==> config.mk <==
export PLATFORM = asap7
export DESIGN_NAME = mem_port_ctrl
export DESIGN_NICKNAME = d
export VERILOG_FILES = /design/src/rtl/mem_port_ctrl.sv
export SDC_FILE = /design/constraint.sdc
export NUM_CORES = 1
export LEC_CHECK = 0
export ABC_AREA = 1
export BUFFER_PORTS_ARGS = -buffer_cell BUFx2_ASAP7_75t_R
export CORE_MARGIN = 1
export CORE_UTILIZATION = 52
export CORNER = WC
export CTS_CLUSTER_SIZE = 24
export DETAILED_ROUTE_END_ITERATION = 12
export GPL_TIMING_DRIVEN = 0
export HOLD_SLACK_MARGIN = 6.0
export PLACE_DENSITY = 0.84
export SETUP_SLACK_MARGIN = 2.0
export SYNTH_ARGS = -nofsm -noshare
export SYNTH_HDL_FRONTEND = slang
export SYNTH_SLANG_ARGS = --single-unit
==> constraint.sdc <==
# times in ps, capacitances in fF
create_clock -name clk -period 390 [get_ports clk]
set_input_delay 19.5 -clock clk [delete_from_list [all_inputs] [get_ports clk]]
set_output_delay 19.5 -clock clk [all_outputs]
set_load 0.5 [all_outputs]
==> src/rtl/mem_port_ctrl.sv <==
// rtl/mem_port_ctrl.sv - two-port (fetch/data) arbiter and sequencer onto a single-port memory
module mem_port_ctrl #(
  parameter int ADDR_W = 5,
  parameter int DATA_W = 8
) (
  input  logic              clk,
  input  logic              rst_n,
  input  logic              if_req,
  input  logic [ADDR_W-1:0] if_addr,
  output logic [DATA_W-1:0] if_rdata,
  output logic              if_valid,
  input  logic              dp_req,
  input  logic              dp_we,
  input  logic [ADDR_W-1:0] dp_addr,
  input  logic [DATA_W-1:0] dp_wdata,
  output logic [DATA_W-1:0] dp_rdata,
  output logic              dp_done,
  output logic [ADDR_W-1:0] mem_address,
  output logic              mem_write_enable,
  output logic [DATA_W-1:0] mem_write_data,
  input  logic [DATA_W-1:0] mem_read_data,
  output logic              busy
);

  typedef enum logic [1:0] {IDLE, ACCESS, DONE} state_t;

  state_t              state_q;
  logic                owner_dp_q;
  logic                we_q;
  logic                last_dp_q;
  logic                mwe_q;
  logic                if_valid_q;
  logic                dp_done_q;
  logic [ADDR_W-1:0]   addr_q;
  logic [DATA_W-1:0]   wdata_q;
  logic [DATA_W-1:0]   if_rdata_q;
  logic [DATA_W-1:0]   dp_rdata_q;
  logic                grant_dp;
  logic                grant_if;

  // On a tie the port that did not win last time gets the memory.
  assign grant_dp = dp_req && (!if_req || !last_dp_q);
  assign grant_if = if_req && !grant_dp;

  always_ff @(posedge clk or negedge rst_n) begin
    if (!rst_n) begin
      state_q    <= IDLE;
      owner_dp_q <= 1'b0;
      we_q       <= 1'b0;
      last_dp_q  <= 1'b0;
      mwe_q      <= 1'b0;
      if_valid_q <= 1'b0;
      dp_done_q  <= 1'b0;
      addr_q     <= '0;
      wdata_q    <= '0;
      if_rdata_q <= '0;
      dp_rdata_q <= '0;
    end else begin
      case (state_q)
        IDLE: begin
          if (grant_dp || grant_if) begin
            state_q    <= ACCESS;
            owner_dp_q <= grant_dp;
            last_dp_q  <= grant_dp;
            if (grant_dp) begin
              addr_q  <= dp_addr;
              we_q    <= dp_we;
              wdata_q <= dp_wdata;
              mwe_q   <= dp_we;
            end else begin
              addr_q  <= if_addr;
              we_q    <= 1'b0;
              mwe_q   <= 1'b0;
            end
          end
        end
        ACCESS: begin
          state_q <= DONE;
          mwe_q   <= 1'b0;
          if (owner_dp_q) begin
            dp_done_q <= 1'b1;
            if (!we_q) dp_rdata_q <= mem_read_data;
          end else begin
            if_valid_q <= 1'b1;
            if_rdata_q <= mem_read_data;
          end
        end
        DONE: begin
          state_q    <= IDLE;
          if_valid_q <= 1'b0;
          dp_done_q  <= 1'b0;
        end
        default: state_q <= IDLE;
      endcase
    end
  end

  assign if_rdata         = if_rdata_q;
  assign if_valid         = if_valid_q;
  assign dp_rdata         = dp_rdata_q;
  assign dp_done          = dp_done_q;
  assign mem_address      = addr_q;
  assign mem_write_enable = mwe_q;
  assign mem_write_data   = wdata_q;
  assign busy             = (state_q != IDLE);

endmodule

* Yosys cells after proc, flatten, opt, wreduce, memory -nomap -nowiden
Cells that the tools add are included.
** Word-level totals
- Bits in registers :: 36
- Input bits :: 31
- Output and inout port bits :: 33
- Logic and storage cells :: 45
** Cells by class
- Equality and inequality tests :: 5
- Muxes and demuxes :: 10
- Bitwise gates (word level) :: 2
- Reduce and logical (&&, ||, !) cells :: 18
** Operator list (count)
- 2-bit AND reduction :: 5
- 2-bit != test, second input constant :: 3
- 1-bit case mux with 2 select lines :: 3
- 3-bit AND reduction :: 2
- 2-bit nonzero test :: 3
- 5-bit 2-to-1 mux :: 1
- 1-bit 2-to-1 mux :: 4
- 2-bit case mux with 2 select lines :: 1
- 1-bit zero test :: 3
- 2-bit by 1-bit equality test with 1-bit output, second input constant :: 1
- 2-bit equality test, second input constant :: 1
- 1-bit logical AND :: 2
- 2-bit zero test :: 1
- 1-bit logical OR :: 2
- 2-bit 2-to-1 mux :: 1
- 1-bit inverter :: 2

* Longest topological paths before layout
Gate-level depths: netlist of the first run.
- Word-level depth :: 8
- Gate-level depth with buffers :: 6
- Gate-level depth less buffers :: 5

* Worst setup path after synthesis of the first run
No wires, ideal clock.
- Kind :: register to register
- From :: register state_q[0]
- To :: register if_rdata_q[6] (netlist: if_rdata[6])
- Library setup time :: 38.5 ps
- Arrival :: 326.1 ps
- Required time :: 351.5 ps
- Slack :: 25.4 ps
- Cell stages (with the launch flop) :: 7
- Path buffers :: 2
- Period minus slack after synthesis :: 364.6 ps
- Cell sequence :: DFFASRHQNx1 -> INVx1 -> AND3x1 -> BUFx2 -> BUFx3 -> NAND2x1 -> OAI21x1
** Between the ends
- Word-level cells in the longest chain between the ends :: 2
** RTL lines
- start, declared :: line 27 : state_t state_q;
- start signal, assigned :: line 47 : state_q <= IDLE;
- start signal, assigned :: line 62 : state_q <= ACCESS;
- start signal, assigned :: line 78 : state_q <= DONE;
- 2-bit by 1-bit equality test with 1-bit output :: line 59 : case (state_q)
- 2-bit AND reduction (no line)
- end signal, assigned :: line 85 : if_rdata_q <= mem_read_data;
- end, declared :: line 36 : logic [DATA_W-1:0] if_rdata_q;
Every way passes these cells.
A chain may end at the register's enable or synchronous reset.

* Worst setup path in the final report of the first run
- From :: register state_q[0]
- To :: register if_rdata_q[7] (netlist: if_rdata[7])
The elaborated chain is that of the path after synthesis.

==> impl_metrics.toml, run 1 <==
[run_status]
status = "finished clean"

[floorplanning]
start_util = 0.5344
ios = 64
rows = 26
die_w_um = 9.170
dieArea_um2 = 84.09
fp.dieH_um = 9.170
coreArea_um2 = 50.04

[sta]
finClkSkew_ps = 6.563
final_hold_viol_count = 0
tns_ps = 0
fin_crit_ps = 380.4
fin_crit_sh = 0.9753
tightest_slew_ps = 239.8
setup_ws_ps = 9.624
fmax_mhz = 2629
finalSetupViolCount = 0
rsz0062_at_grt = "no"
slew_headroom = 0.2508
drv_slew = 0
hold_ws_ps = 3.737

[final_layout]
multi_input_comb_area_um2 = 10.53
layout-drive-gt1-share = 0.4101
fin_util = 0.7966
fin_area_um2 = 39.86
areaGrowthSynthToFinish_pct = 49.07
instances_no_fill = 408
seq_area_um2 = 13.65
diodes = 0
nNetsFinal = 386
num-fill-cells = 230

[synth]
netlist_area_um2 = 26.74
synth_warnings = 1
syn_area_per_cell_um2 = 0.1445
seq_area_frac_synth = 0.5104
ys_types = 15
ys_ff_latch = 36
synthCells = 185

[grt]
grt_max_degree = 37
overflow = 0
grt_pass1_wl_um = 1009
grt_pass1_vias = 2167
grt_usage = 0.09382

[critical_path]
cp_slowest_stage_delay_ps = 121
rr_worst_depth = 6
slowest_stage = "DFFASRHQNx1"
reg2reg_slack_ps = 10
crit_arrival_ps = 425
crit_required_ps = 435
crit_buf_inv = 3
cp_max_fo = 10
crit_type = "reg -> reg"
worst_setup_path_start_kind = "register"
r2r-end = "if_rdata[7]"
reg2reg_from = "state_q[0]"
worstPathCellList = "INVx1 > AND3x1 > BUFx2 > BUFx3 > NAND2x1 > OAI21x1"
critPathTopFamily = "buffers and inverters"
worst_setup_path_end_kind = "register"

[routing]
totalWireLength_um = 614
via_per_inst = 5.451
vias = 2224
drc_errors = 0
drt_iter0_drc = 31
final_antenna_net_count = 0
dr.pass1.iters = 4
wl_per_cell_um = 1.505

[power_and_ir_drop]
power.density_nw_per_um2 = 11230
power.total_mw = 0.4475
power_leakage_nw = 348.3
internal-power_mw = 0.2686
p_comb_frac = 0.525
switching_share = 0.3990
p_switching_mw = 0.1786
p_seq_frac = 0.369
pwr-share-clk = 0.106
ir_drop_v = 0.003197

[worst_hold_path]
worstHoldPathType = "in -> async"

[clock_network]
cts_tree = "done"
cts.clk_slew.worst_paths_ps = 50
htreeDepth = 2
clock_tree.root_cell = "BUFx2"
cts-buffers-inserted = 5
clk_latency_ps = 75
cts.sinks = 36
cts_buffer_depth = 2

[placed_design]
dpl.hpwl_um = 388.3
pre_cts_ws_ps = 6.958
place.gp.congestion = 0.5233
io_buffer_count = 63
placed_area_um2 = 34.38
dp_cells = 335

[run]
drv_cap = 0
## synthesized netlist by cell type, drive strengths merged
cell type / n / area (um2)
INV: 47 / 2.056
OAI21: 43 / 5.016
DFFASRHQN: 36 / 13.65
NAND2: 22 / 2.041
AO21: 9 / 0.7873
NAND3: 9 / 1.443
NOR2: 9 / 0.9040
BUF: 6 / 0.4666
AND3: 1 / 0.08748
AO22: 1 / 0.1312
AOI21: 1 / 0.1166
TIEHI: 1 / 0.04374
## logic make-up after synthesis
logic type      after synthesis  synth area share
compound gates               54            0.2263
buf+inv                      53           0.09433
other cells                   1          0.001636
simple gates                 41            0.1674
flops                        36            0.5104
## registers in the layout (all words and copies together), names as in the netlist
name	cells
mem_write_enable	1
mem_address	5
we_q	1
if_rdata	8
mem_write_data	8
if_valid	1
state_q	2
last_dp_q	1
dp_done	1
dp_rdata	8
## worst max-delay path by stage
| stage | start | to | slack (ps) | depth (start not counted) |
|---|---|---|---|---|
| 5_1_grt | state_q[1] | dp_rdata[7] | 3 | 6 |
| 3_3_place_gp | state_q[0] | if_rdata[6] | 10 | 6 |
| 2_1_floorplan | state_q[0] | if_rdata[6] | 25 | 6 |
| 3_5_place_dp | state_q[0] | if_rdata[7] | 7 | 6 |
| 6_report | state_q[0] | if_rdata[7] | 10 | 6 |
| 4_1_cts | state_q[0] | busy | 8 | 3 |
## placed cells by master (no fill, tap or decap)
| master | synthesis | layout |
|---|---|---|
| AOI21x1 | 1 | 1 |
| BUFx3 | 2 | 3 |
| AND3x1 | 1 | 1 |
| INVx1 | 47 | 47 |
| NAND2x2 | 2 | 2 |
| DFFASRHQNx1 | 36 | 36 |
| OAI21x1 | 43 | 43 |
| NAND2x1 | 20 | 20 |
| NOR2x2 | 2 | 2 |
| NAND3x1 | 9 | 9 |
| NOR2x1 | 7 | 7 |
| AO21x1 | 9 | 9 |
| BUFx4f | 0 | 1 |
| AO22x1 | 1 | 1 |
| TIEHIx1 | 1 | 36 |
| BUFx2 | 4 | 137 |
| BUFx8 | 0 | 1 |
## layout make-up
| class | count | share of cell area |
|---|---|---|
| flip-flops and latches | 36 | 0.3424 |
| clock buffers | 8 | 0.01719 |
| repair buffers | 128 | 0.2345 |
| tie cells | 36 | 0.03950 |
| multi-input cells | 95 | 0.2641 |
| plain buffers | 6 | 0.01280 |
| inverters | 47 | 0.05157 |
| well taps | 52 | 0.03804 |
## power by group through the flow
stage                     Sequential (mW)  Clock [mW]  Combinational, mW
after global routing                0.168      0.0497              0.249
after floorplan                     0.167           0              0.148
after global placement              0.169           0              0.208
after CTS                           0.166      0.0471              0.231
final                               0.165      0.0473              0.235
after detailed placement            0.170           0              0.211
## what timing repair did
action                                  in CTS  in global routing
setup buffers                                2                  1
hold buffers                                62                  0
endpoints found under the setup margin       3                  3
pin swaps                                    0                  1
gates resized for setup                      1                  1
hold endpoints to repair                    67                  0
## layer usage
| layer | vias up | track usage | wire length, um |
|---|---|---|---|
| M7 | - | 0 | 0 |
| M3 | 149 | 0.1976 | 328 |
| M2 | 1156 | 0.1813 | 187 |
| M6 | 0 | 0 | 0 |
| M4 | 50 | 0.02490 | 51 |
| M1 | 869 | - | - |
| M5 | 0 | 0.05405 | 47 |
Power figures use the tool's default switching activity.
==> inputs of run 2 (changes only) <==
--- a/config.mk
+++ b/config.mk
@@ -6,7 +6,9 @@
 export NUM_CORES = 1
 export LEC_CHECK = 0
 export ABC_AREA = 1
-export BUFFER_PORTS_ARGS = -buffer_cell BUFx2_ASAP7_75t_R
+export ABC_CLOCK_PERIOD_IN_PS = 390
+export BUFFER_PORTS_ARGS = -buffer_cell BUFx4_ASAP7_75t_R
+export CAP_MARGIN = 0
 export CORE_MARGIN = 1
 export CORE_UTILIZATION = 52
 export CORNER = WC
==> run 2 against run 1 <==
Against the previous run: wire length shrank 6.7%; combinational power is 12% higher; via count fell by 3.7%; sequential power about the same; fmax up 0.63%; largest cell class unchanged.
==> impl_metrics.toml, run 2 (same netlist as run 1, synthesis figures left out) <==
[placed_design]
io_buffer_count = 63
dpl.hpwl_um = 380.5
place.gp.congestion = 0.5240
pre_cts_ws_ps = 6.045
placed_area_um2 = 36.22

[grt]
grt_pass1_vias = 2125
overflow = 0
grt_usage = 0.08807
grt_max_degree = 37
grt_pass1_wl_um = 953

[final_layout]
nNetsFinal = 383
areaGrowthSynthToFinish_pct = 56.00
layout-drive-gt1-share = 0.4051
fin_area_um2 = 41.71
diodes = 0
final_common_cell = "BUFx2"
num-fill-cells = 207
layout_common_cells = "BUFx2 (69), BUFx4 (63), INVx1 (47)"

[floorplanning]
start_util = 0.5344
die_w_um = 9.170
rows = 26
ios = 64
fp.dieH_um = 9.170
coreArea_um2 = 50.04
dieArea_um2 = 84.09

[clock_network]
cts.clk_slew.worst_paths_ps = 50
cts.sinks = 36
clock_tree.root_cell = "BUFx2"
htreeDepth = 2
clk_latency_ps = 79
cts-buffers-inserted = 5
cts_tree = "done"
cts_buffer_depth = 2

[routing]
via_per_inst = 5.286
wl_m3_um = 298
drc_errors = 0
highest_layer = "M5"
totalWireLength_um = 573
wl_m4_um = 47
wl_per_cell_um = 1.415
drt_iter0_drc = 35
routedLengthm2_um = 182
vias = 2141
final_antenna_net_count = 0
dr.pass1.iters = 6

[sta]
fin_crit_ps = 378.0
slew_headroom = 0.2447
drv_slew = 0
fmax_mhz = 2646
setup_ws_ps = 12.00
finalSetupViolCount = 0
final_hold_viol_count = 0
fin_crit_sh = 0.9692
hold_ws_ps = 10.27
tightest_slew_ps = 241.7
finClkSkew_ps = 9.009
tns_ps = 0
rsz0062_at_grt = "no"

[power_and_ir_drop]
power.total_mw = 0.4887
power.density_nw_per_um2 = 11720
power_leakage_nw = 402.8
ir_drop_v = 0.003165

[critical_path]
cp_max_fo = 10
crit_arrival_ps = 424
worst_setup_path_start_kind = "register"
crit_required_ps = 436
crit_type = "reg -> reg"
reg2reg_slack_ps = 12
worst_setup_path_end_kind = "register"

[run_status]
status = "finished clean"

[run]
drv_cap = 0

[worst_hold_path]
worstHoldPathType = "in -> reg"
-- run 2: cell types whose count changed in the layout (fill, tap and decap cells not counted) --
| cell | before | now |
|---|---|---|
| BUFx3 | 3 | 4 |
| BUFx4 | 0 | 63 |
| BUFx2 | 137 | 69 |
| BUFx4f | 1 | 0 |
| BUFx10 | 0 | 2 |
-- run 2: critical path, cell delays in order, from the launching register on --
cell	delay [ps]
DFFASRHQNx1	122
INVx1	35
AND3x1	41
BUFx2	49
BUFx3	59
NAND2x1	24
OAI21x1	15
-- run 2: repair_timing --
action                                  CTS  global route
endpoints found under the setup margin    3             1
setup buffers                             4             2
pin swaps                                 1             0
endpoints found under the hold margin    67             7
hold buffers                             49             7
gates resized for setup                   1             0
-- run 2: worst paths after layout --
check,start,cells past startpoint,endpoint
min reg2reg,if_rdata[4],1,if_rdata[4]
min in group asynchronous,rst_n,3,dp_done
max,state_q[0],6,if_rdata[6]
min,if_req,4,we_q
max in group asynchronous,rst_n,3,mem_write_enable
max reg2reg,state_q[0],6,if_rdata[6]
-- run 2: per-layer routing --
layer / vias to the layer above / global-route usage
M2: 1087 / 0.1802
M1: 863 / -
M3: 139 / 0.1733
M6: 0 / 0
M4: 52 / 0.02730
M5: 0 / 0.05205
M7: - / 0
-- run 2: power breakdown --
part | total, mW | internal, mW | switching, mW
clock network | 0.0615 | 0.0337 | 0.0277
logic | 0.263 | 0.133 | 0.130
registers | 0.164 | 0.144 | 0.0207
-- run 2: area by class of cell --
class	instances	area [um2]	share of cell area
multi-input combinational	95	10.53	0.2524
timing repair buffer	125	10.96	0.2628
clock buffer	8	0.9477	0.02272
tie	36	1.575	0.03775
tap	52	1.516	0.03635
inverter	47	2.056	0.04928
sequential	36	13.65	0.3272
buffer	6	0.4811	0.01153
-- run 2: per-stage QoR --
step                      cells    util
after floorplan             220       -
after global placement      335  0.7238
after detailed placement    335  0.7238
after CTS                   396  0.8202
after global routing        405  0.8336
final                       405  0.8336
==> inputs of run 3 (changes only) <==
--- a/config.mk
+++ b/config.mk
@@ -6,7 +6,7 @@
 export NUM_CORES = 1
 export LEC_CHECK = 0
 export ABC_AREA = 1
-export ABC_CLOCK_PERIOD_IN_PS = 390
+export ABC_CLOCK_PERIOD_IN_PS = 395
 export BUFFER_PORTS_ARGS = -buffer_cell BUFx4_ASAP7_75t_R
 export CAP_MARGIN = 0
 export CORE_MARGIN = 1
==> constraint.sdc (replaced) <==
# times in ps, capacitances in fF
create_clock -name clk -period 395 [get_ports clk]
set_input_delay 19.75 -clock clk [delete_from_list [all_inputs] [get_ports clk]]
set_output_delay 19.75 -clock clk [all_outputs]
set_load 0.5 [all_outputs]
==> run 3 against run 2 <==
Against the previous run: cell count decreased by 0.49%; sequential share of layout area increased by 0.13 points; count of clock-buffer cells in the layout unchanged; critical path type unchanged; largest power group unchanged; combinational power decreased by 3%.
==> impl_metrics.toml, run 3 (same netlist as run 1, synthesis figures left out) <==
[run_status]
status = "finished clean"

[critical_path]
crit_type = "reg -> reg"
r2r-end = "mem_address[3]"
crit_arrival_ps = 436
crit_required_ps = 452
reg2reg_slack_ps = 16
rr_worst_depth = 5
cp_max_fo = 10
reg2reg_from = "last_dp_q"
crit_start = "last_dp_q"
worstSetupEndpoint = "mem_address[3]"
worst_setup_path_start_kind = "register"
worst_setup_path_end_kind = "register"

[routing]
drc_errors = 0
via_per_inst = 5.340
totalWireLength_um = 570
dr.pass1.iters = 5
drt_iter0_drc = 43
vias = 2152
routedLengthm2_um = 184
wl_m3_um = 291
final_antenna_net_count = 0
wl_m4_um = 48
wl_per_cell_um = 1.414

[clock_network]
cts.sinks = 36
clk_latency_ps = 79
cts-buffers-inserted = 5
cts_tree = "done"
clock_tree.root_cell = "BUFx2"
htreeDepth = 2
cts_buffer_depth = 2
cts.clk_slew.worst_paths_ps = 50

[sta]
rsz0062_at_grt = "no"
tightest_slew_ps = 246.2
fin_crit_ps = 378.9
finClkSkew_ps = 9.147
setup_ws_ps = 16.08
slew_headroom = 0.2306
finalSetupViolCount = 0
drv_slew = 0
tns_ps = 0
final_hold_viol_count = 0
fmax_mhz = 2639
fin_crit_sh = 0.9593

[floorplanning]
dieArea_um2 = 84.09
die_w_um = 9.170
fp.dieH_um = 9.170
rows = 26
ios = 64
coreArea_um2 = 50.04
start_util = 0.5344

[run]
drv_cap = 0

[placed_design]
place.gp.congestion = 0.5240
dpl.hpwl_um = 380.5
placed_area_um2 = 36.22
io_buffer_count = 63
pre_cts_ws_ps = 11.04

[grt]
grt_pass1_wl_um = 953
overflow = 0
grt_pass1_vias = 2122
grt_max_degree = 37
grt_usage = 0.08807

[power_and_ir_drop]
p_comb_frac = 0.534
power.total_mw = 0.4796
pwr-share-clk = 0.126
internal-power_mw = 0.3040
p_seq_frac = 0.340
power.density_nw_per_um2 = 11540
ir_drop_v = 0.003119
switching_share = 0.3653
power_leakage_nw = 400.5
p_switching_mw = 0.1752

[final_layout]
nNetsFinal = 381
fin_util = 0.8304
final_common_cell = "BUFx2"
layout-drive-gt1-share = 0.4017
fin_area_um2 = 41.55
areaGrowthSynthToFinish_pct = 55.40
diodes = 0
layout_common_cells = "BUFx2 (68), BUFx4 (63), INVx1 (47)"

[worst_hold_path]
worstHoldPathType = "in -> reg"
[run 3: cell count changes in the layout (fill, tap and decap cells not counted), sizes merged]
cell and delta:
BUF -2
[run 3: layout make-up]
| cell class | instances | area (um2) |
|---|---|---|
| Timing Repair Buffer | 123 | 10.80 |
| Multi-Input combinational cell | 95 | 10.53 |
| Fill cell | 210 | 8.486 |
| Sequential cell | 36 | 13.65 |
| Tie cell | 36 | 1.575 |
| Tap cell | 52 | 1.516 |
| Clock buffer | 8 | 0.9477 |
| Buffer | 6 | 0.4811 |
| Inverter | 47 | 2.056 |
[run 3: repair_timing]
| item | 4_1_cts | 5_1_grt |
|---|---|---|
| endpoints found under the setup margin | 1 | 0 |
| setup buffers | 4 | 0 |
| resized for setup | 1 | 0 |
| endpoints found under the hold margin | 67 | 8 |
| hold buffers | 48 | 8 |
[run 3: worst min path at each step]
stage,startpoint,endpoint,slack [ps],depth (start not counted)
floorplan,rst_n,dp_done,-8,0
global placement,rst_n,mem_write_data[3],54,1
detailed placement,rst_n,mem_write_data[3],54,1
CTS,mem_read_data[7],if_rdata[7],6,4
global route,if_req,we_q,7,4
finish,if_req,we_q,11,4
[run 3: worst max-delay path: stages, from the launching register on]
cell         delay [ps]
DFFASRHQNx1         130
OAI21x1              60
BUFx2                78
NOR2x1               35
OAI21x1              24
BUFx2                30
[run 3: power by group through the flow]
stage               logic [mW]  registers [mW]  clock network (mW)
floorplan                0.146           0.165                   0
global placement         0.232           0.167                   0
detailed placement       0.234           0.168                   0
CTS                      0.255           0.163              0.0609
global route             0.271           0.166              0.0635
finish                   0.256           0.163              0.0605
[run 3: layer usage]
metal / part of all wire / GRT usage / vias to the layer above
M7: 0 / 0 / -
M6: 0 / 0 / 0
M5: 0.079 / 0.05205 / 0
M4: 0.084 / 0.02730 / 51
M3: 0.51 / 0.1733 / 138
M2: 0.32 / 0.1802 / 1104
M1: - / - / 859
[run 3: per-stage QoR]
step | cells | hold WS (ps)
after global routing | 403 | 7.102
final | 403 | 10.78
after floorplan | 220 | -8.498
after global placement | 335 | 53.79
after CTS | 395 | 6.224
after detailed placement | 335 | 53.66
